Note: the PDK is modified. The flow below ran on ASAP7 with modified .lib files, in which the cells' delays, pin capacitances and power were randomly rescaled. The results are therefore not those of the original ASAP7. The other PDK files (.lef, .gds, wire RC) are unchanged.

[src/rtl/fractal_solver_sequencer_pkg.sv]
// Shared definitions for the fractal solver sequencer: state encoding,
// fractal mode codes and the accumulator control codes driven to the datapath.
package fractal_solver_sequencer_pkg;

    typedef enum logic [2:0] {
        ST_IDLE,
        ST_ABS,
        ST_ABS_FLUSH,
        ST_ITER,
        ST_ITER_FLUSH,
        ST_CHECK,
        ST_RESULT
    } state_t;

    localparam logic [1:0] MODE_MANDEL  = 2'd0;
    localparam logic [1:0] MODE_BSHIP   = 2'd1;
    localparam logic [1:0] MODE_TRICORN = 2'd2;

    localparam logic [1:0] ACC_ADD   = 2'd0;
    localparam logic [1:0] ACC_CARRY = 2'd1;
    localparam logic [1:0] ACC_SET   = 2'd2;
    localparam logic [1:0] ACC_NOP   = 2'd3;

    localparam logic [1:0] ABS_ACC_NONE  = 2'd0;
    localparam logic [1:0] ABS_ACC_START = 2'd1;
    localparam logic [1:0] ABS_ACC_CARRY = 2'd2;

    localparam int FLUSH_WAIT_DEF = 4;

    // The reserved mode code behaves exactly like Mandelbrot.
    function automatic logic [1:0] eff_mode(input logic [1:0] m);
        return (m == 2'd3) ? MODE_MANDEL : m;
    endfunction

endpackage

[src/rtl/fractal_sweep_counter.sv]
// Limb sweep walker: L counts down; in pair mode each L walks p = 0..L/2 with
// flip 0/1 per p, in single mode each step is one limb. pattern restarts per L.
module fractal_sweep_counter #(
    parameter int LIMB_INDEX_BITS = 6
) (
    input  logic                       clock,
    input  logic                       reset,
    input  logic                       load,
    input  logic [LIMB_INDEX_BITS-1:0] load_l,
    input  logic                       step,
    input  logic                       single,
    output logic [LIMB_INDEX_BITS-1:0] l,
    output logic [LIMB_INDEX_BITS-1:0] p,
    output logic                       flip,
    output logic [1:0]                 pattern,
    output logic                       last_of_l,
    output logic                       done
);
    localparam logic [LIMB_INDEX_BITS-1:0] LIMB_ONE = LIMB_INDEX_BITS'(1);

    logic [LIMB_INDEX_BITS-1:0] l_q, l_d, p_q, p_d;
    logic                       flip_q, flip_d;
    logic [1:0]                 pattern_q, pattern_d;

    assign last_of_l = single | (flip_q & (p_q == (l_q >> 1)));
    assign done      = last_of_l & (l_q == '0);
    assign l         = l_q;
    assign p         = p_q;
    assign flip      = flip_q;
    assign pattern   = pattern_q;

    always_comb begin
        l_d       = l_q;
        p_d       = p_q;
        flip_d    = flip_q;
        pattern_d = pattern_q;
        if (load) begin
            l_d       = load_l;
            p_d       = '0;
            flip_d    = 1'b0;
            pattern_d = 2'd0;
        end else if (step) begin
            if (last_of_l) begin
                l_d       = l_q - LIMB_ONE;
                p_d       = '0;
                flip_d    = 1'b0;
                pattern_d = 2'd0;
            end else begin
                pattern_d = pattern_q + 2'd1;
                flip_d    = ~flip_q;
                if (flip_q) begin
                    p_d = p_q + LIMB_ONE;
                end
            end
        end
    end

    always_ff @(posedge clock) begin
        if (reset) begin
            l_q       <= '0;
            p_q       <= '0;
            flip_q    <= 1'b0;
            pattern_q <= 2'd0;
        end else begin
            l_q       <= l_d;
            p_q       <= p_d;
            flip_q    <= flip_d;
            pattern_q <= pattern_d;
        end
    end

endmodule

[src/rtl/fractal_solver_sequencer.sv]
// Sequences the multi-limb escape-time datapath: optional abs pass, partial
// product sweep, pipeline flushes, divergence check and a held result handshake.
module fractal_solver_sequencer
    import fractal_solver_sequencer_pkg::*;
#(
    parameter int LIMB_INDEX_BITS = 6,
    parameter int ITER_BITS       = 16,
    parameter int FLUSH_WAIT      = FLUSH_WAIT_DEF
) (
    input  logic                       clock,
    input  logic                       reset,
    input  logic                       cfg_wr_en,
    input  logic [LIMB_INDEX_BITS-1:0] cfg_num_limbs,
    input  logic [ITER_BITS-1:0]       cfg_iter_lim,
    input  logic [1:0]                 cfg_mode,
    input  logic                       c_wr_re,
    input  logic                       c_wr_im,
    input  logic [LIMB_INDEX_BITS-1:0] c_wr_ind,
    input  logic                       start,
    input  logic                       abort,
    output logic [LIMB_INDEX_BITS-1:0] limb_ind,
    output logic [LIMB_INDEX_BITS-1:0] zre_ind,
    output logic [LIMB_INDEX_BITS-1:0] zim_ind,
    output logic                       cre_wr_en,
    output logic                       cim_wr_en,
    output logic                       op_abs,
    output logic                       flip,
    output logic [1:0]                 pattern,
    output logic [1:0]                 zre_acc_sel,
    output logic [1:0]                 zim_acc_sel,
    output logic                       zim_neg,
    output logic                       zre_wr_en,
    output logic                       zim_wr_en,
    input  logic                       zre_sign,
    input  logic                       zim_sign,
    input  logic                       diverged,
    output logic                       busy,
    output logic                       res_valid,
    input  logic                       res_ready,
    output logic [ITER_BITS-1:0]       res_count,
    output logic                       res_diverged
);
    localparam int FW_BITS = (FLUSH_WAIT < 1) ? 1 : $clog2(FLUSH_WAIT + 1);
    localparam logic [FW_BITS-1:0]         FW_LAST  = FW_BITS'(FLUSH_WAIT);
    localparam logic [FW_BITS-1:0]         FW_ONE   = FW_BITS'(1);
    localparam logic [LIMB_INDEX_BITS-1:0] LIMB_ONE = LIMB_INDEX_BITS'(1);
    localparam logic [ITER_BITS-1:0]       ITER_ONE = ITER_BITS'(1);

    state_t                     state_q, state_d;
    logic [LIMB_INDEX_BITS-1:0] num_limbs_q, num_limbs_d;
    logic [ITER_BITS-1:0]       iter_lim_q, iter_lim_d;
    logic [1:0]                 mode_q, mode_d;
    logic [ITER_BITS-1:0]       count_q, count_d;
    logic                       last_zre_sign_q, last_zre_sign_d;
    logic                       last_zim_sign_q, last_zim_sign_d;
    logic [FW_BITS-1:0]         flush_q, flush_d;
    logic [ITER_BITS-1:0]       res_count_q, res_count_d;
    logic                       res_diverged_q, res_diverged_d;

    logic                       sw_load, sw_step, sw_single, sw_flip, sw_last, sw_done;
    logic [LIMB_INDEX_BITS-1:0] sw_load_l, sw_l, sw_p, sw_lo, abs_top_l, first_load_l;
    logic [1:0]                 sw_pattern, mode_e;
    state_t                     first_sweep;

    fractal_sweep_counter #(.LIMB_INDEX_BITS(LIMB_INDEX_BITS)) u_sweep (
        .clock     (clock),
        .reset     (reset),
        .load      (sw_load),
        .load_l    (sw_load_l),
        .step      (sw_step),
        .single    (sw_single),
        .l         (sw_l),
        .p         (sw_p),
        .flip      (sw_flip),
        .pattern   (sw_pattern),
        .last_of_l (sw_last),
        .done      (sw_done)
    );

    // Burning Ship needs the abs pass in front of every sweep; the abs pass
    // walks N-1..0 while the partial sweep starts one limb higher at N.
    assign mode_e       = eff_mode(mode_q);
    assign first_sweep  = (mode_e == MODE_BSHIP) ? ST_ABS : ST_ITER;
    assign abs_top_l    = num_limbs_q - LIMB_ONE;
    assign first_load_l = (mode_e == MODE_BSHIP) ? abs_top_l : num_limbs_q;
    assign sw_single    = (state_q == ST_ABS);
    assign sw_lo        = sw_l - sw_p;

    assign busy         = (state_q != ST_IDLE);
    assign res_count    = res_count_q;
    assign res_diverged = res_diverged_q;

    always_comb begin
        state_d         = state_q;
        num_limbs_d     = num_limbs_q;
        iter_lim_d      = iter_lim_q;
        mode_d          = mode_q;
        count_d         = count_q;
        last_zre_sign_d = last_zre_sign_q;
        last_zim_sign_d = last_zim_sign_q;
        flush_d         = '0;
        res_count_d     = res_count_q;
        res_diverged_d  = res_diverged_q;
        sw_load         = 1'b0;
        sw_load_l       = first_load_l;
        sw_step         = 1'b0;
        limb_ind        = '0;
        zre_ind         = '0;
        zim_ind         = '0;
        cre_wr_en       = 1'b0;
        cim_wr_en       = 1'b0;
        op_abs          = 1'b0;
        flip            = 1'b0;
        pattern         = 2'd0;
        zre_acc_sel     = 2'd0;
        zim_acc_sel     = 2'd0;
        zim_neg         = 1'b0;
        zre_wr_en       = 1'b0;
        zim_wr_en       = 1'b0;
        res_valid       = 1'b0;

        case (state_q)
            ST_IDLE: begin
                limb_ind  = c_wr_ind;
                cre_wr_en = c_wr_re;
                cim_wr_en = c_wr_im;
                if (cfg_wr_en) begin
                    num_limbs_d = cfg_num_limbs;
                    iter_lim_d  = cfg_iter_lim;
                    mode_d      = cfg_mode;
                end else if (start) begin
                    count_d = '0;
                    state_d = first_sweep;
                    sw_load = 1'b1;
                end
            end
            ST_ABS: begin
                limb_ind    = sw_l;
                op_abs      = 1'b1;
                zre_ind     = sw_l;
                zim_ind     = sw_l;
                zre_wr_en   = 1'b1;
                zim_wr_en   = 1'b1;
                zre_acc_sel = !last_zre_sign_q ? ABS_ACC_NONE :
                              (sw_l == abs_top_l) ? ABS_ACC_START : ABS_ACC_CARRY;
                zim_acc_sel = !last_zim_sign_q ? ABS_ACC_NONE :
                              (sw_l == abs_top_l) ? ABS_ACC_START : ABS_ACC_CARRY;
                if (sw_done) state_d = ST_ABS_FLUSH;
                else         sw_step = 1'b1;
            end
            ST_ABS_FLUSH: begin
                if (flush_q == FW_LAST) begin
                    state_d   = ST_ITER;
                    sw_load   = 1'b1;
                    sw_load_l = num_limbs_q;
                end else begin
                    flush_d = flush_q + FW_ONE;
                end
            end
            ST_ITER: begin
                limb_ind = sw_l;
                flip     = sw_flip;
                pattern  = sw_pattern;
                zre_ind  = sw_flip ? sw_p : sw_lo;
                zim_ind  = sw_flip ? sw_lo : sw_p;
                zim_neg  = (mode_e == MODE_BSHIP)   ? (last_zre_sign_q ^ last_zim_sign_q) :
                           (mode_e == MODE_TRICORN);
                if (sw_p != '0) begin
                    zre_acc_sel = ACC_ADD;
                    zim_acc_sel = ACC_ADD;
                end else if (!sw_flip) begin
                    zre_acc_sel = ACC_NOP;
                    zim_acc_sel = (sw_l == num_limbs_q) ? ACC_SET : ACC_CARRY;
                end else begin
                    zre_acc_sel = (sw_l == num_limbs_q) ? ACC_SET : ACC_CARRY;
                    zim_acc_sel = ACC_ADD;
                end
                // The square term re*im on the diagonal is counted once, not twice.
                if (sw_flip && (sw_p == sw_lo)) zim_acc_sel = ACC_NOP;
                zre_wr_en = sw_last && (sw_l < num_limbs_q);
                zim_wr_en = sw_last && (sw_l < num_limbs_q);
                if (sw_done) state_d = ST_ITER_FLUSH;
                else         sw_step = 1'b1;
            end
            ST_ITER_FLUSH: begin
                if (flush_q == FW_LAST) state_d = ST_CHECK;
                else                    flush_d = flush_q + FW_ONE;
            end
            ST_CHECK: begin
                last_zre_sign_d = zre_sign;
                last_zim_sign_d = zim_sign;
                if (diverged) begin
                    res_count_d    = count_q;
                    res_diverged_d = 1'b1;
                    state_d        = ST_RESULT;
                end else if (count_q == iter_lim_q) begin
                    res_count_d    = iter_lim_q;
                    res_diverged_d = 1'b0;
                    state_d        = ST_RESULT;
                end else begin
                    count_d = count_q + ITER_ONE;
                    state_d = first_sweep;
                    sw_load = 1'b1;
                end
            end
            ST_RESULT: begin
                res_valid = 1'b1;
                if (res_ready) state_d = ST_IDLE;
            end
            default: state_d = ST_IDLE;
        endcase

        if (abort && (state_q != ST_IDLE) && (state_q != ST_RESULT)) begin
            state_d   = ST_IDLE;
            sw_load   = 1'b0;
            sw_step   = 1'b0;
            zre_wr_en = 1'b0;
            zim_wr_en = 1'b0;
        end
    end

    always_ff @(posedge clock) begin
        if (reset) begin
            state_q         <= ST_IDLE;
            num_limbs_q     <= '0;
            iter_lim_q      <= '0;
            mode_q          <= 2'd0;
            count_q         <= '0;
            last_zre_sign_q <= 1'b0;
            last_zim_sign_q <= 1'b0;
            flush_q         <= '0;
            res_count_q     <= '0;
            res_diverged_q  <= 1'b0;
        end else begin
            state_q         <= state_d;
            num_limbs_q     <= num_limbs_d;
            iter_lim_q      <= iter_lim_d;
            mode_q          <= mode_d;
            count_q         <= count_d;
            last_zre_sign_q <= last_zre_sign_d;
            last_zim_sign_q <= last_zim_sign_d;
            flush_q         <= flush_d;
            res_count_q     <= res_count_d;
            res_diverged_q  <= res_diverged_d;
        end
    end

endmodule

[config.mk]
export PLATFORM = asap7
export DESIGN_NAME = fractal_solver_sequencer
export DESIGN_NICKNAME = d
export VERILOG_FILES = /design/src/rtl/fractal_solver_sequencer_pkg.sv /design/src/rtl/fractal_sweep_counter.sv /design/src/rtl/fractal_solver_sequencer.sv
export SDC_FILE = /design/constraint.sdc
export NUM_CORES = 1
export LEC_CHECK = 0
export BUFFER_PORTS_ARGS = -buffer_cell BUFx4_ASAP7_75t_R
export CAP_MARGIN = 20
export CORE_ASPECT_RATIO = 1.75
export CORE_UTILIZATION = 50
export CORNER = WC
export CTS_CLUSTER_DIAMETER = 15
export DETAILED_ROUTE_END_ITERATION = 16
export GPL_ROUTABILITY_DRIVEN = 0
export PLACE_DENSITY = 0.72
export SLEW_MARGIN = 0
export SYNTH_ARGS = -nofsm -noshare
export SYNTH_HDL_FRONTEND = slang
export SYNTH_SLANG_ARGS = --single-unit
export WC_NLDM_LIB_FILES = /design/modified/asap7sc7p5t_AO_RVT_SS_nldm_211120.lib /design/modified/asap7sc7p5t_INVBUF_RVT_SS_nldm_220122.lib /design/modified/asap7sc7p5t_OA_RVT_SS_nldm_211120.lib /design/modified/asap7sc7p5t_SIMPLE_RVT_SS_nldm_211120.lib /design/modified/asap7sc7p5t_SEQ_RVT_SS_nldm_220123.lib
[constraint.sdc]
# times in ps, capacitances in fF
create_clock -name clock -period 990 [get_ports clock]
set_clock_uncertainty 20 [all_clocks]
set_input_delay 198 -clock clock [delete_from_list [all_inputs] [get_ports clock]]
set_output_delay 198 -clock clock [all_outputs]
set_load 2 [all_outputs]
[asap7_excerpts/config.mk]
# Some lines of asap7/config.mk
# A value set with ?= is a default, which the design's own settings replace.
export DONT_USE_CELLS          = *x1p*_ASAP7* *xp*_ASAP7*
export DONT_USE_CELLS          += SDF* ICG*
export IO_PLACER_H             ?= M4
export IO_PLACER_V             ?= M5
export MIN_ROUTING_LAYER       ?= M2
export MIN_CLK_ROUTING_LAYER   ?= M4
export MAX_ROUTING_LAYER       ?= M7
[asap7_excerpts/tech.lef]
# Some lines of asap7/lef/asap7_tech_1x_201209.lef
LAYER M1
  TYPE ROUTING ;
  DIRECTION VERTICAL ;
  PITCH 0.036 ;
  WIDTH 0.018 ;
END M1
LAYER M2
  TYPE ROUTING ;
  DIRECTION HORIZONTAL ;
  WIDTH 0.018 ;
  PITCH 0.045 0.036 ;
END M2
LAYER M3
  TYPE ROUTING ;
  DIRECTION VERTICAL ;
  PITCH 0.036 ;
  WIDTH 0.018 ;
END M3
LAYER M4
  TYPE ROUTING ;
  DIRECTION HORIZONTAL ;
  PITCH 0.048 ;
  WIDTH 0.024 ;
END M4
LAYER M5
  TYPE ROUTING ;
  DIRECTION VERTICAL ;
  PITCH 0.048 ;
  WIDTH 0.024 ;
END M5
LAYER M6
  TYPE ROUTING ;
  DIRECTION HORIZONTAL ;
  PITCH 0.064 ;
  WIDTH 0.032 ;
END M6
LAYER M7
  TYPE ROUTING ;
  DIRECTION VERTICAL ;
  PITCH 0.064 ;
  WIDTH 0.032 ;
  TYPE ROUTING ;
  DIRECTION VERTICAL ;
END M7
# Some lines of asap7/lef/asap7sc7p5t_28_R_1x_220121a.lef
SITE asap7sc7p5t
  CLASS CORE ;
  SIZE 0.054 BY 0.270 ;
END asap7sc7p5t
[asap7_excerpts/setRC.tcl]
# Some lines of asap7/setRC.tcl
# kohm/um and fF/um, for estimates until the routed wires are extracted.
set_layer_rc -layer M2 -resistance 4.62311E-02 -capacitance 1.84542E-01
set_layer_rc -layer M3 -resistance 3.63251E-02 -capacitance 1.53955E-01
set_layer_rc -layer M4 -resistance 2.03083E-02 -capacitance 1.89434E-01
set_layer_rc -layer M5 -resistance 1.93005E-02 -capacitance 1.71593E-01
set_layer_rc -layer M6 -resistance 1.18619E-02 -capacitance 1.76146E-01
set_layer_rc -layer M7 -resistance 1.25311E-02 -capacitance 1.47030E-01
set_wire_rc -signal -resistance 3.23151E-02 -capacitance 1.73323E-01
set_wire_rc -clock -resistance 5.13971E-02 -capacitance 1.44549E-01
[asap7_excerpts/modified/cells.lib]
/* modified .lib: these are not the original PDK's values */
/* An excerpt, not the whole library; the values are the modified ones that the flow read. It holds,
   for a selection of cell families, the type with the most instances after synthesis of run 1. It
   also covers part of the worst setup path after layout of run 1. Some of that path's arcs have
   their delay table, with only the index points near the path's slews and loads. Where several
   tables fit an arc's edges, the slowest sets its delay; tables that set no delay on this path are
   left out. The other tables are samples, cut to their first index points. Units and nominal
   conditions, the same in each file, are given once. Everything else is left out. */
/* /design/modified/asap7sc7p5t_AO_RVT_SS_nldm_211120.lib (modified) */
library (asap7sc7p5t_AO_RVT_SS_nldm_211120) {
  delay_model : table_lookup;
  capacitive_load_unit (1,ff);
  leakage_power_unit : "1pW";
  time_unit : "1ps";
  voltage_unit : "1V";
  nom_voltage : 0.63;
  lu_table_template (delay_template_7x7_x1) {
    variable_1 : input_net_transition;
    variable_2 : total_output_net_capacitance;
  }
  cell (AO21x1_ASAP7_75t_R) {
    area : 0.08748;
    leakage_power () {
      value : 925.431;
    }
    pin (Y) {
      direction : output;
      function : "(A1 * A2) + (B)";
      timing () {
        related_pin : "A2";
        timing_sense : positive_unate;
        timing_type : combinational;
        cell_fall (delay_template_7x7_x1) {
          index_1 ("20, 40");
          index_2 ("0.72, 1.44, 2.88");
          values ( \
            "25.1801, 28.7028, 34.7904", \
            "29.6082, 33.0842, 39.1877" \
          );
        }
      }
    }
    pin (A1) {
      direction : input;
      capacitance : 0.38588;
      rise_capacitance : 0.38588;
      fall_capacitance : 0.380295;
    }
    pin (A2) {
      direction : input;
      capacitance : 0.396189;
      rise_capacitance : 0.39601;
      fall_capacitance : 0.396189;
    }
    pin (B) {
      direction : input;
      capacitance : 0.396856;
      rise_capacitance : 0.394006;
      fall_capacitance : 0.396856;
    }
  }
}
/* /design/modified/asap7sc7p5t_INVBUF_RVT_SS_nldm_220122.lib (modified) */
library (asap7sc7p5t_INVBUF_RVT_SS_nldm_211120) {
  lu_table_template (delay_template_7x7_x1) {
    variable_1 : input_net_transition;
    variable_2 : total_output_net_capacitance;
  }
  power_lut_template (power_template_7x7_x1) {
    variable_1 : input_transition_time;
    variable_2 : total_output_net_capacitance;
  }
  cell (BUFx2_ASAP7_75t_R) {
    area : 0.0729;
    leakage_power () {
      value : 1376.71;
    }
    pin (Y) {
      direction : output;
      function : "A";
      internal_power () {
        related_pin : "A";
        rise_power (power_template_7x7_x1) {
          index_1 ("5, 10, 20");
          index_2 ("1.44, 2.88, 5.76");
          values ( \
            "0.153366, 0.160352, 0.165818", \
            "0.151246, 0.157997, 0.163522", \
            "0.146581, 0.152302, 0.158135" \
          );
        }
      }
    }
    pin (A) {
      direction : input;
      capacitance : 0.35455;
      rise_capacitance : 0.35455;
      fall_capacitance : 0.354463;
    }
  }
  cell (BUFx4_ASAP7_75t_R) {
    area : 0.10206;
    pin (Y) {
      direction : output;
      function : "A";
      timing () {
        related_pin : "A";
        timing_sense : positive_unate;
        timing_type : combinational;
        cell_fall (delay_template_7x7_x1) {
          index_1 ("10, 20");
          index_2 ("2.88, 5.76");
          values ( \
            "37.2144, 42.2091", \
            "40.3636, 45.3675" \
          );
        }
      }
    }
    pin (A) {
      direction : input;
      capacitance : 0.357969;
      rise_capacitance : 0.357969;
      fall_capacitance : 0.357444;
    }
  }
  cell (INVx1_ASAP7_75t_R) {
    area : 0.04374;
    leakage_power () {
      value : 841.518;
    }
    pin (Y) {
      direction : output;
      function : "!A";
      timing () {
        related_pin : "A";
        timing_sense : negative_unate;
        timing_type : combinational;
        cell_rise (delay_template_7x7_x1) {
          index_1 ("40, 80");
          index_2 ("1.44, 2.88");
          values ( \
            "21.7292, 29.8937", \
            "29.1612, 40.4384" \
          );
        }
      }
    }
    pin (A) {
      direction : input;
      capacitance : 0.451437;
      rise_capacitance : 0.451437;
      fall_capacitance : 0.450927;
    }
  }
}
/* /design/modified/asap7sc7p5t_OA_RVT_SS_nldm_211120.lib (modified) */
library (asap7sc7p5t_OA_RVT_SS_nldm_211120) {
  lu_table_template (delay_template_7x7_x1) {
    variable_1 : input_net_transition;
    variable_2 : total_output_net_capacitance;
  }
  power_lut_template (power_template_7x7_x1) {
    variable_1 : input_transition_time;
    variable_2 : total_output_net_capacitance;
  }
  cell (OA211x2_ASAP7_75t_R) {
    area : 0.11664;
    leakage_power () {
      value : 1683.54;
    }
    pin (Y) {
      direction : output;
      function : "(A1 * B * C) + (A2 * B * C)";
      timing () {
        related_pin : "A1";
        timing_sense : positive_unate;
        timing_type : combinational;
        cell_rise (delay_template_7x7_x1) {
          index_1 ("5, 10, 20");
          index_2 ("1.44, 2.88");
          values ( \
            "32.5372, 38.1482", \
            "33.7304, 39.3277", \
            "36.2771, 41.8908" \
          );
        }
      }
      internal_power () {
        related_pin : "C";
        when : "(!A1 * A2 * B)";
        rise_power (power_template_7x7_x1) {
          index_1 ("5, 10");
          index_2 ("1.44, 2.88, 5.76");
          values ( \
            "0.145646, 0.149463, 0.15489", \
            "0.144961, 0.148789, 0.154266" \
          );
        }
      }
    }
    pin (A1) {
      direction : input;
      capacitance : 0.407266;
      rise_capacitance : 0.405049;
      fall_capacitance : 0.407266;
    }
    pin (A2) {
      direction : input;
      capacitance : 0.433263;
      rise_capacitance : 0.433263;
      fall_capacitance : 0.432858;
    }
    pin (B) {
      direction : input;
      capacitance : 0.328448;
      rise_capacitance : 0.328448;
      fall_capacitance : 0.323941;
    }
    pin (C) {
      direction : input;
      capacitance : 0.33764;
      rise_capacitance : 0.33764;
      fall_capacitance : 0.331442;
    }
  }
}
/* /design/modified/asap7sc7p5t_SIMPLE_RVT_SS_nldm_211120.lib (modified) */
library (asap7sc7p5t_SIMPLE_RVT_SS_nldm_211120) {
  lu_table_template (delay_template_7x7_x1) {
    variable_1 : input_net_transition;
    variable_2 : total_output_net_capacitance;
  }
  cell (AND2x2_ASAP7_75t_R) {
    area : 0.08748;
    leakage_power () {
      value : 1851.94;
    }
    pin (Y) {
      direction : output;
      function : "(A * B)";
      timing () {
        related_pin : "B";
        timing_sense : positive_unate;
        timing_type : combinational;
        cell_fall (delay_template_7x7_x1) {
          index_1 ("20, 40, 80");
          index_2 ("1.44, 2.88");
          values ( \
            "23.9331, 27.2707", \
            "29.046, 32.3224", \
            "36.9564, 40.5337" \
          );
        }
      }
    }
    pin (A) {
      direction : input;
      capacitance : 0.331147;
      rise_capacitance : 0.331147;
      fall_capacitance : 0.323494;
    }
    pin (B) {
      direction : input;
      capacitance : 0.362887;
      rise_capacitance : 0.362517;
      fall_capacitance : 0.362887;
    }
  }
  cell (MAJx2_ASAP7_75t_R) {
    area : 0.13122;
    leakage_power () {
      value : 2071.8;
    }
    pin (Y) {
      direction : output;
      function : "(A * B) + (A * C) + (B * C)";
      timing () {
        related_pin : "C";
        timing_sense : positive_unate;
        timing_type : combinational;
        when : "(A * !B)";
        cell_rise (delay_template_7x7_x1) {
          index_1 ("10, 20, 40, 80, 160, 320");
          index_2 ("1.44, 2.88");
          values ( \
            "33.0953, 38.7337", \
            "35.8971, 41.5343", \
            "41.0039, 46.6096", \
            "49.2714, 55.041", \
            "61.2523, 67.3306", \
            "77.5963, 84.1636" \
          );
        }
      }
    }
    pin (A) {
      direction : input;
      capacitance : 0.483616;
      rise_capacitance : 0.483367;
      fall_capacitance : 0.483616;
    }
    pin (B) {
      direction : input;
      capacitance : 0.91022;
      rise_capacitance : 0.902912;
      fall_capacitance : 0.91022;
    }
    pin (C) {
      direction : input;
      capacitance : 0.76788;
      rise_capacitance : 0.76788;
      fall_capacitance : 0.766395;
    }
  }
  cell (NAND2x1_ASAP7_75t_R) {
    area : 0.08748;
    leakage_power () {
      value : 775.124;
    }
    pin (Y) {
      direction : output;
      function : "(!A) + (!B)";
      timing () {
        related_pin : "A";
        timing_sense : negative_unate;
        timing_type : combinational;
        cell_fall (delay_template_7x7_x1) {
          index_1 ("20, 40, 80");
          index_2 ("0.72, 1.44");
          values ( \
            "7.78183, 9.59634", \
            "9.71294, 11.8876", \
            "12.3626, 15.2353" \
          );
        }
      }
    }
    pin (A) {
      direction : input;
      capacitance : 0.647429;
      rise_capacitance : 0.647429;
      fall_capacitance : 0.624694;
    }
    pin (B) {
      direction : input;
      capacitance : 0.647111;
      rise_capacitance : 0.647046;
      fall_capacitance : 0.647111;
    }
  }
  cell (NOR2x1_ASAP7_75t_R) {
    area : 0.08748;
    leakage_power () {
      value : 1257.85;
    }
    pin (Y) {
      direction : output;
      function : "(!A * !B)";
      timing () {
        related_pin : "A";
        timing_sense : negative_unate;
        timing_type : combinational;
        cell_rise (delay_template_7x7_x1) {
          index_1 ("5, 10");
          index_2 ("0.72, 1.44");
          values ( \
            "10.8769, 14.5039", \
            "12.1499, 15.8039" \
          );
        }
      }
    }
    pin (A) {
      direction : input;
      capacitance : 0.949607;
      rise_capacitance : 0.922223;
      fall_capacitance : 0.949607;
    }
    pin (B) {
      direction : input;
      capacitance : 0.965211;
      rise_capacitance : 0.965211;
      fall_capacitance : 0.96347;
    }
  }
  cell (OR3x1_ASAP7_75t_R) {
    area : 0.08748;
    leakage_power () {
      value : 1009.46;
    }
    pin (Y) {
      direction : output;
      function : "(A) + (B) + (C)";
      timing () {
        related_pin : "A";
        timing_sense : positive_unate;
        timing_type : combinational;
        cell_rise (delay_template_7x7_x1) {
          index_1 ("5, 10, 20");
          index_2 ("0.72, 1.44");
          values ( \
            "10.2029, 12.7877", \
            "11.1279, 13.7254", \
            "12.9725, 15.5562" \
          );
        }
      }
    }
    pin (A) {
      direction : input;
      capacitance : 0.527212;
      rise_capacitance : 0.527212;
      fall_capacitance : 0.526501;
    }
    pin (B) {
      direction : input;
      capacitance : 0.490467;
      rise_capacitance : 0.484137;
      fall_capacitance : 0.490467;
    }
    pin (C) {
      direction : input;
      capacitance : 0.490967;
      rise_capacitance : 0.48239;
      fall_capacitance : 0.490967;
    }
  }
  cell (XNOR2x1_ASAP7_75t_R) {
    area : 0.17496;
    pin (Y) {
      direction : output;
      function : "(A * B) + (!A * !B)";
      timing () {
        related_pin : "B";
        timing_sense : positive_unate;
        timing_type : combinational;
        when : "A";
        cell_fall (delay_template_7x7_x1) {
          index_1 ("10, 20");
          index_2 ("0.72, 1.44");
          values ( \
            "26.0184, 29.587", \
            "29.4585, 33.0308" \
          );
        }
      }
    }
    pin (A) {
      direction : input;
      capacitance : 1.30951;
      rise_capacitance : 1.29828;
      fall_capacitance : 1.30951;
    }
    pin (B) {
      direction : input;
      capacitance : 1.3178;
      rise_capacitance : 1.31239;
      fall_capacitance : 1.3178;
    }
  }
  cell (XNOR2x2_ASAP7_75t_R) {
    area : 0.16038;
    leakage_power () {
      value : 3443.96;
    }
    pin (Y) {
      direction : output;
      function : "(A * B) + (!A * !B)";
    }
    pin (A) {
      direction : input;
      capacitance : 0.84806;
      rise_capacitance : 0.847294;
      fall_capacitance : 0.84806;
    }
    pin (B) {
      direction : input;
      capacitance : 0.807264;
      rise_capacitance : 0.807264;
      fall_capacitance : 0.727229;
    }
  }
}
/* /design/modified/asap7sc7p5t_SEQ_RVT_SS_nldm_220123.lib (modified) */
library (asap7sc7p5t_SEQ_RVT_SS_nldm_220123) {
  lu_table_template (delay_template_7x7) {
    variable_1 : input_net_transition;
    variable_2 : total_output_net_capacitance;
  }
  power_lut_template (passive_power_template_7x1) {
    variable_1 : input_transition_time;
  }
  cell (DFFHQNx1_ASAP7_75t_R) {
    area : 0.2916;
    leakage_power () {
      value : 3651.96;
    }
    pin (QN) {
      direction : output;
      function : "IQN";
      timing () {
        related_pin : "CLK";
        timing_sense : non_unate;
        timing_type : rising_edge;
        cell_fall (delay_template_7x7) {
          index_1 ("20, 40, 80");
          index_2 ("5.76, 11.52");
          values ( \
            "87.2579, 110.924", \
            "92.4517, 116.16", \
            "100.525, 124.242" \
          );
        }
      }
    }
    pin (CLK) {
      direction : input;
      capacitance : 0.451104;
      rise_capacitance : 0.451033;
      fall_capacitance : 0.451104;
      internal_power () {
        when : "(!D * !QN)";
        fall_power (passive_power_template_7x1) {
          index_1 ("5, 10");
          values ( \
            "0.392633, 0.390803" \
          );
        }
      }
    }
    pin (D) {
      direction : input;
      capacitance : 0.529973;
      rise_capacitance : 0.529973;
      fall_capacitance : 0.523844;
    }
    ff (IQN,IQNN) {
      clocked_on : "CLK";
      next_state : "!D";
    }
  }
}
(results with the modified .lib)
* Yosys cells after proc, flatten, opt, wreduce, memory -nomap -nowiden
Index checks and enable logic that the tools add are counted.
** Operators by class
- Add/sub/neg operators :: 7
- Order comparisons :: 1
- Equality and inequality tests :: 25
- Muxes and demuxes :: 67
- Bitwise gates (word level) :: 6
- Reductions and logical operators :: 24
** Operators by type and width (count)
- 16-bit two-way mux :: 6
- 6-bit two-way mux :: 10
- 6-bit case mux with 2 select lines :: 3
- 16-bit case mux with 2 select lines :: 1
- 3-bit two-way mux :: 9
- 2-bit two-way mux :: 13
- 3-bit case mux with 7 select lines :: 1
- 1-bit two-way mux :: 20
- 6-bit equality test :: 3
- 2-bit != test, second input constant :: 9
- 16-bit by 1-bit adder with 16-bit output, second input constant :: 1
- 16-bit equality test :: 1
- 3-bit equality test, second input constant :: 4
- 6-bit by 1-bit subtractor with 6-bit output, second input constant :: 2
- 2-bit nonzero test :: 5
- 2-bit case mux with 2 select lines :: 2
- 2-bit AND reduction :: 4
- 2-bit OR reduction :: 4
- 7-bit AND reduction :: 1
- 6-bit by 1-bit adder with 6-bit output, second input constant :: 1
- 3-bit by 2-bit equality test with 1-bit output, second input constant :: 2
- 6-bit by 5-bit equality test with 1-bit output :: 1
- 6-bit zero test :: 1
- 6-bit less-than comparator :: 1
- other kinds (19) :: 25
** Storage, ports and cells
- Register bits after elaboration :: 80
- Input port bits :: 41
- Output and inout port bits :: 50
- Logic and storage cells :: 144

* Longest topological paths before layout
Gate-level depths: netlist of run 1.
- Word-level depth :: 9
- Depth in mapped cells :: 12
- Depth with buffers taken out :: 9

* Cells and area by module
Synthesis of run 1 repeated with hierarchy kept, for this count alone.
** Unflattened totals
- Cells, all modules :: 801
- Area total of the unflattened synthesis :: 91.927 um2
** By module, submodules not included
- fractal_solver_sequencer :: times used 1, cells each 671, area an instance 77.143 um2
- fractal_sweep_counter :: times used 1, cells each 130, area an instance 14.784 um2

* Worst setup path after synthesis of run 1
OpenSTA, ideal clock, no wires.
- Path type :: register to output
- Start point :: register u_sweep.p_q[0] (netlist: u_sweep.p[0])
- End point :: output port zim_ind[4]
- Arrival time :: 409.3 ps
- Data required time :: 772.0 ps
- Setup slack :: 362.7 ps
- Stages on the path, launching flop included :: 13
- Cells stage by stage :: DFFHQNx1 > BUFx3 > INVx1 > NAND2x1 > FAx1 > BUFx2 > MAJx2 > MAJx2 > XNOR2x2 > AND2x2 > XNOR2x1 > AO21x1 > BUFx2
** Between the ends
- Word-level cells in the longest chain between the ends :: 3
** Ends and longest elaborated chain
- start, declared :: line fractal_sweep_counter.sv:21 : logic [LIMB_INDEX_BITS-1:0] l_q, l_d, p_q, p_d;
- start signal, assigned :: line fractal_sweep_counter.sv:66 : p_q <= p_d;
- 6-bit subtractor :: line fractal_solver_sequencer.sv:87 : assign sw_lo = sw_l - sw_p;
- 6-bit two-way mux :: line fractal_solver_sequencer.sv:165 : zim_ind = sw_flip ? sw_lo : sw_p;
- 6-bit case mux with 2 select lines :: line fractal_solver_sequencer.sv:122 : case (state_q)
- end, declared :: line fractal_solver_sequencer.sv:23 : output logic [LIMB_INDEX_BITS-1:0] zim_ind,
No other way between the ends.

* Worst setup path in the final report of run 1
Ends and elaborated chain as after synthesis.

* Cells and area after synthesis of run 1, for the excerpt's cell types
** Instances and area
- BUFx2 :: count 94, area 6.853 um2
- DFFHQNx1 :: count 80, area 23.328 um2
- INVx1 :: count 61, area 2.668 um2
- AO21x1 :: count 56, area 4.899 um2
- OA211x2 :: count 55, area 6.415 um2
- NAND2x1 :: count 46, area 4.024 um2
- OR3x1 :: count 39, area 3.412 um2
- NOR2x1 :: count 36, area 3.149 um2
- XNOR2x2 :: count 33, area 5.293 um2
- AND2x2 :: count 30, area 2.624 um2
- XNOR2x1 :: count 16, area 2.799 um2
- MAJx2 :: count 5, area 0.656 um2
- types not in the excerpt (28) :: count 202, area 23.007 um2
- all cells :: count 753, area 89.128 um2

* Worst setup path after layout of run 1, arc by arc
With extracted wires. A load is pins plus wire; the timer also models wire resistance, so a delay can differ from the table's value at that load.
** Start of the path
- Path type :: register to output
- Launch clock arrival :: 78.7 ps
** Arcs
- DFFHQNx1 :: arc CLK -> QN, edge in and out rise -> fall, input wire delay 0.0 ps, slew at the input 34.9 ps, load capacitance 7.65 fF, cell delay 98.6 ps, output arrival 177.3 ps
- INVx1 :: arc A -> Y, edge in and out fall -> rise, input wire delay 0.7 ps, slew at the input 78.4 ps, load capacitance 2.11 fF, cell delay 34.0 ps, output arrival 211.9 ps
- NAND2x1 :: arc A -> Y, edge in and out rise -> fall, input wire delay 0.2 ps, slew at the input 41.6 ps, load capacitance 1.28 fF, cell delay 11.5 ps, output arrival 223.5 ps
- FAx1 :: arc CI -> CON, edge in and out fall -> rise, input wire delay 0.1 ps, slew at the input 17.7 ps, load capacitance 4.71 fF, cell delay 79.6 ps, output arrival 303.3 ps
- MAJx2 :: arc C -> Y, edge in and out rise -> rise, input wire delay 0.1 ps, slew at the input 160.4 ps, load capacitance 0.99 fF, cell delay 59.4 ps, output arrival 362.8 ps
- MAJx2 :: arc C -> Y, edge in and out rise -> rise, input wire delay 0.1 ps, slew at the input 19.2 ps, load capacitance 0.89 fF, cell delay 33.5 ps, output arrival 396.4 ps
- XNOR2x2 :: arc B -> Y, edge in and out rise -> fall, input wire delay 0.0 ps, slew at the input 18.5 ps, load capacitance 1.66 fF, cell delay 53.5 ps, output arrival 449.9 ps
- AND2x2 :: arc B -> Y, edge in and out fall -> fall, input wire delay 0.1 ps, slew at the input 20.1 ps, load capacitance 1.37 fF, cell delay 23.8 ps, output arrival 473.8 ps
- XNOR2x1 :: arc B -> Y, edge in and out fall -> fall, input wire delay 0.1 ps, slew at the input 13.2 ps, load capacitance 0.50 fF, cell delay 26.0 ps, output arrival 499.9 ps
- AO21x1 :: arc A2 -> Y, edge in and out fall -> fall, input wire delay 0.0 ps, slew at the input 25.7 ps, load capacitance 0.43 fF, cell delay 25.0 ps, output arrival 525.0 ps
- BUFx4 :: arc A -> Y, edge in and out fall -> fall, input wire delay 0.0 ps, slew at the input 10.7 ps, load capacitance 2.14 fF, cell delay 36.1 ps, output arrival 561.1 ps
** End of the path
- Arrival time :: 561.3 ps
- Data required time :: 772.0 ps
- Setup slack :: 210.7 ps

(results with the modified .lib)
==> results of run 1 <==
cells in the mapped netlist, types with 5 or more instances:
cell type  instances
AND2x2            30
AND3x1            25
AND4x1            18
AO21x1            56
AO32x1             9
AOI211x1           6
AOI21x1           20
BUFx2             94
BUFx3             12
BUFx4f             8
BUFx6f            13
DFFHQNx1          80
INVx1             61
MAJx2              5
NAND2x1           46
NOR2x1            36
OA211x2           55
OA21x2            27
OAI21x1           14
OR2x2              8
OR3x1             39
OR4x1              8
XNOR2x1           16
XNOR2x2           33
flip-flops by register name (all words and copies together) (netlist names), 3 cells and up:
signal	cells
res_count	16
iter_lim_q	16
u_sweep.p	6
flush_q	3
u_sweep.l	6
state_q	3
num_limbs_q	6
count_q	16
worst max-delay path: cells and delay by family, from the launching register on:
family,cells,cell delay [ps]
buf+inv,2,70
compound gates,1,25
xor+xnor,2,80
flops,1,99
fa+ha+maj,3,173
simple gates,2,35
report_power, final:
group	total [mW]	internal (mW)	switching [mW]
combinational	0.163	0.0883	0.0742
sequential	0.0980	0.0804	0.0173
clock	0.0411	0.0159	0.0252
total	0.302	0.185	0.117
per-stage QoR:
step                utilization (%)  hold slack, ps  power [mW]  instances
global placement              51.92           54.57      0.2603        847
CTS                           52.75           55.95      0.3019        863
floorplan                         -           54.93      0.2512        753
finish                        52.75           56.37      0.3025        863
detailed placement            52.00           56.22      0.2624        848
global route                  52.75           58.89      0.3119        863
worst max path at each step:
stage | slack, ps | startpoint | to
after floorplan | 363 | u_sweep.p[0] | zim_ind[4]
after global placement | 312 | u_sweep.p[0] | zim_ind[4]
after detailed placement | 303 | u_sweep.l[1] | zre_ind[4]
after CTS | 213 | u_sweep.p[0] | zre_ind[4]
after global routing | 189 | u_sweep.p[0] | zre_ind[4]
final | 211 | u_sweep.p[0] | zim_ind[4]
per-layer routing:
metal / global-route usage (%) / part of all wire, % / up-vias
M1: - / - / 2426
M2: 17.76 / 31 / 3404
M3: 23.61 / 57 / 350
M4: 1.977 / 5.9 / 92
M5: 3.804 / 5.2 / 0
M6: 0 / 0 / 0
M7: 0 / 0 / -
cell families (layout without fill, tap and decap cells):
logic type	count (synthesis)	after routing	share of synthesized area, %
simple gates	223	223	23.49
flops	80	80	26.17
buf+inv	194	174	15.46
xor+xnor	53	53	9.799
compound gates	197	197	24.11
fa+ha+maj	6	6	0.9652
cell type report:
cell class,count,area (sq um),share of cell area [%]
Inverter,67,3.047,3.277
Clock buffer,9,0.9185,0.9878
Tap cell,130,3.791,4.077
Timing Repair Buffer,92,9.477,10.19
Sequential cell,80,23.33,25.09
Clock inverter,6,0.4082,0.4390
Multi-Input combinational cell,479,52.02,55.94
==> reports/results.txt, run 1 <==
Status: completed
Most used cell, CP: MAJx2
Largest net degree at the start of global routing: 45
Ys Warns: 1
Pleak: 1110 nW
CTS H-tree lvls: 3
Worst-path maximum fanout: 11
Syn avg cell area: 0.1184 sq um
Syn Nets: 795
Slew Limit Fails: 0
Most frequent cells in the layout: 99 x BUFx4, 80 x DFFHQNx1, 63 x INVx1, 56 x AO21x1, 55 x OA211x2
Period utilization: 78.72%
M3 WL: 1121 um
All-Layer GR Usage: 9.860%
Crit path arrival time: 561 ps
CP cell instances: INVx1 > NAND2x1 > FAx1 > MAJx2 > MAJx2 > XNOR2x2 > AND2x2 > XNOR2x1 > AO21x1 > BUFx4
Grt ovf: 0
PostCTS Resize Cnt: 0
Min cycle time layout: 779.3 ps
Placed Area: 91.66 sq um
Final worst setup slack: 210.7 ps
Synth-to-Final Area Change: 4.334%
N_diodes: 0
Worst hold path startpoint: flush_q[0]
Clock slew at reported path FFs: 35 ps
CTS Buf Count: 9
Final wirelength: 1950 um
Pre-antenna DRT Iters: 4
Row Count: 65
R2R Path End: u_sweep.l[1]
Starting DRT DRC Count: 147
Fraction of layout cells with a size suffix above 1: 38.34%
CP peak stage delay: 99 ps
Via Count: 6272
Detailed Place HPWL: 1521 um
Sequential fraction of the synthesis area: 26.17%
Buffers added on ports: 90
Synth top area cells: DFFHQNx1 26%, BUFx2 7.7%, OA211x2 7.2%
Final Hold Fails: 0
Max-slew headroom: 24.17%
M2 WL: 611 um
R2R setup slack: 521 ps
CP Launch Type: flop
Clk root buf: BUFx4
First-pass GRT wire length: 3034 um
FF+latch count, synth: 80
Max Cap Viol: 0
Setup Fix Bufs, Post-CTS: 0
Setup TNS: 0 ps
Area of the core: 176.3 sq um
Die span in x: 12.09 um
IO Pins: 91
FF-to-FF path depth: 6
TritonCTS clock tree: built
Commonest non-fill, non-tap cell in the layout: BUFx4
Worst Max-Slew Pin Slew: 242.7 ps
Die Area: 237.7 sq um
DR WL M4: 116 um
Clk buf depth: 2
Design Area, Final: 92.99 sq um
RSZ-0062 raised after global routing: false
Power Density: 3253 mW/mm^2
Worst Hold End: flush_q[0]
Min-Delay Path Class: flop to flop
CP Capture Type: output pin
Share of the synthesized area in the top cell type: 26.17%
Initial core utilization: 50.56%
Vias in the first global route: 6093
NumNets Final: 771
Post-place setup slack: 303.2 ps
Fill count: 920
Hold path cells: 1
Wirelength per Cell: 2.260 um
Endpoints failing setup: 0
Fmax achieved: 1.283 GHz
Post-Syn Instances: 753
Area leader, netlist: DFFHQNx1
Slowest CP cell: DFFHQNx1
Routed Antenna Nets: 0
Top FF cell, synth: DFFHQNx1
R2r startpoint: state_q[1]
# hold bufs at CTS: 0
Max VDD drop: 0.9905 mV
Chip Height: 19.66 um
Asr flop ratio synth: 0%
Clock Latency Late Sink: 79 ps
Mapped Area: 89.13 sq um
Netlist cell types: 40
Required time worst endpoint: 772 ps
Num Clock Sinks: 80
Via density: 7.268
DRC: 0
Crit path kind: flop to output pin
(Power assumes the default switching activity.)
==> inputs of run 2 (changes only) <==
- clock period: 990 -> 750 ps (I/O delays scaled with it)
(results with the modified .lib)
==> run 2 against run 1 <==
Via count grew 0.16%; utilization grew 0.44 points; non-clock buffer count grew 2; clock-buffer cell count is the same; global-route usage shrank 0.17 points; register-to-register slack lost 230 ps; sequential power grew 32%; combinational power grew 31%; critical endpoint unchanged; largest cell class unchanged.
==> reports/results.txt, run 2 (synthesized netlist as in run 1, its figures left out) <==
Die Area: 237.7 sq um (unchanged)
FF-to-FF path depth: 6 (unchanged)
CP Capture Type: output pin
Worst-path maximum fanout: 11 (unchanged)
Area of the core: 176.3 sq um (unchanged)
Non-Filler Instances: 866 (+0.35%)
PostCTS Resize Cnt: 0 (unchanged)
Required time worst endpoint: 580 ps (-192 ps)
CTS Buf Count: 9 (unchanged)
Crit path max-delay family: buffers and inverters
CP Launch Type: flop
Wirelength per Cell: 2.216 um (-1.9%)
DRC: 0 (unchanged)
Design Area, Final: 93.76 sq um (+0.83%)
Initial core utilization: 50.56% (unchanged)
Min cycle time layout: 702.1 ps
Worst Max-Slew Pin Slew: 235.0 ps (-7.697 ps)
Final wirelength: 1919 um (-1.6%)
Setup TNS: 0 ps (unchanged)
Slew Limit Fails: 0 (unchanged)
Chip Height: 19.66 um (unchanged)
Worst hold path startpoint: flush_q[0]
CTS H-tree lvls: 3 (unchanged)
Power Density: 4297 mW/mm^2 (+32%)
Min-Delay Path Class: flop to flop
CP peak stage delay: 100 ps (about the same)
Final Hold Fails: 0 (unchanged)
Crit path kind: flop to output pin
First-pass GRT wire length: 2970 um (-2.1%)
Clock slew at reported path FFs: 35 ps (about the same)
Pre-antenna DRT Iters: 3 (-1)
Via Count: 6282 (+0.16%)
Vias in the first global route: 6041 (-0.85%)
Max Cap Viol: 0 (unchanged)
Pleak: 1127 nW (+1.5%)
Largest net degree at the start of global routing: 45 (unchanged)
Routed Antenna Nets: 0 (unchanged)
R2R setup slack: 287 ps (-235 ps)
Clk buf depth: 2 (unchanged)
Period utilization: 93.62%
R2R Path End: u_sweep.l[1]
Placed Area: 91.66 sq um (unchanged)
Synth-to-Final Area Change: 5.202%
Buf/Inv on CP: 3 (+1)
CP cell instances: INVx1 > NAND2x1 > FAx1 > BUFx6f > MAJx2 > MAJx2 > XNOR2x2 > AND2x2 > XNOR2x1 > AO21x1 > BUFx4
Hold path cells: 1 (unchanged)
Fraction of layout cells with a size suffix above 1: 38.72% (+0.39 points)
Max VDD drop: 1.462 mV (+48%)
IO Pins: 91 (unchanged)
Most used cell, CP: MAJx2
Clk root buf: BUFx4
Hold WS: 56.77 ps (+0.4083 ps)
RSZ-0062 raised after global routing: false
Via density: 7.254 (-0.19%)
Crit path arrival time: 532 ps (-29 ps)
Die span in x: 12.09 um (unchanged)
N_diodes: 0 (unchanged)
Placed cells: 848 (unchanged)
Starting DRT DRC Count: 179 (+22%)
Worst Hold End: flush_q[0]
All-Layer GR Usage: 9.687% (-0.17 points)
NumNets Final: 773 (+0.26%)
Grt ovf: 0 (unchanged)
Buffers added on ports: 90 (unchanged)
Row Count: 65 (unchanged)
Detailed Place HPWL: 1503 um (-1.1%)
Num Clock Sinks: 80 (unchanged)
R2r startpoint: state_q[1]
Slowest CP cell: DFFHQNx1
Most frequent cells in the layout: 99 x BUFx4, 80 x DFFHQNx1, 62 x INVx1, 56 x AO21x1, 55 x OA211x2
Fmax achieved: 1.424 GHz
TritonCTS clock tree: built
Overall power: 0.4029 mW (+33%)
Commonest non-fill, non-tap cell in the layout: BUFx4
Endpoints failing setup: 0 (unchanged)
Status: completed
Max-slew headroom: 26.57% (+2.4 points)
Clock Latency Late Sink: 81 ps (+2 ps)
## run 2: changes by cell type in the layout (fill, tap and decap cells not counted), sizes merged
cell | before | now
CKINVDC | 0 | 1
BUF | 101 | 103
## run 2: power by group
part           switching, mW  total (mW)  internal [mW]  leakage, nW
combinational         0.0968       0.214          0.117          860
sequential            0.0229       0.129          0.106          243
clock                 0.0366      0.0596         0.0229         24.2
## run 2: worst register-to-register path, stage delays in order, from the launching register on
cell	delay, ps
DFFHQNx1	116
INVx1	75
NOR2x1	90
OA22x2	59
AND2x2	39
AND2x2	26
OA21x2	24
## run 2: what timing repair did
action	4_1_cts	5_1_grt
setup endpoints to repair	0	2
setup buffers	0	2
hold endpoints to repair	0	0
hold buffers	0	0
## run 2: layout make-up
cell class | count | area (sq um)
clock buffer | 9 | 0.9185
tap | 130 | 3.791
sequential | 80 | 23.33
timing repair buffer | 94 | 9.769
inverter | 67 | 3.047
clock inverter | 7 | 0.8894
fill | 935 | 82.51
multi-input combinational | 479 | 52.02
## run 2: routing by layer
layer | global-route usage (%) | wire (um) | share of wire [%]
M2 | 17.04 | 602 | 31
M3 | 23.40 | 1112 | 58
M4 | 2.143 | 106 | 5.5
M5 | 3.719 | 98 | 5.1
M6 | 0 | 0 | 0
M7 | 0 | 0 | 0
## run 2: metrics by stage
step	utilization (%)	setup WS [ps]
floorplan	-	170.7
global placement	52.00	120.2
detailed placement	52.00	110.3
CTS	53.03	18.00
global route	53.19	30.56
finish	53.19	47.88
## run 2: worst max path at each step
| stage | end | startpoint | depth (start not counted) | slack, ps |
|---|---|---|---|---|
| finish | zim_ind[4] | u_sweep.p[0] | 11 | 48 |
| detailed placement | zim_ind[4] | u_sweep.p[0] | 10 | 110 |
| CTS | zim_ind[4] | u_sweep.p[0] | 10 | 18 |
| global route | zim_ind[4] | u_sweep.p[0] | 11 | 31 |
| global placement | zim_ind[4] | u_sweep.p[0] | 10 | 120 |
| floorplan | zim_ind[4] | u_sweep.p[0] | 12 | 171 |
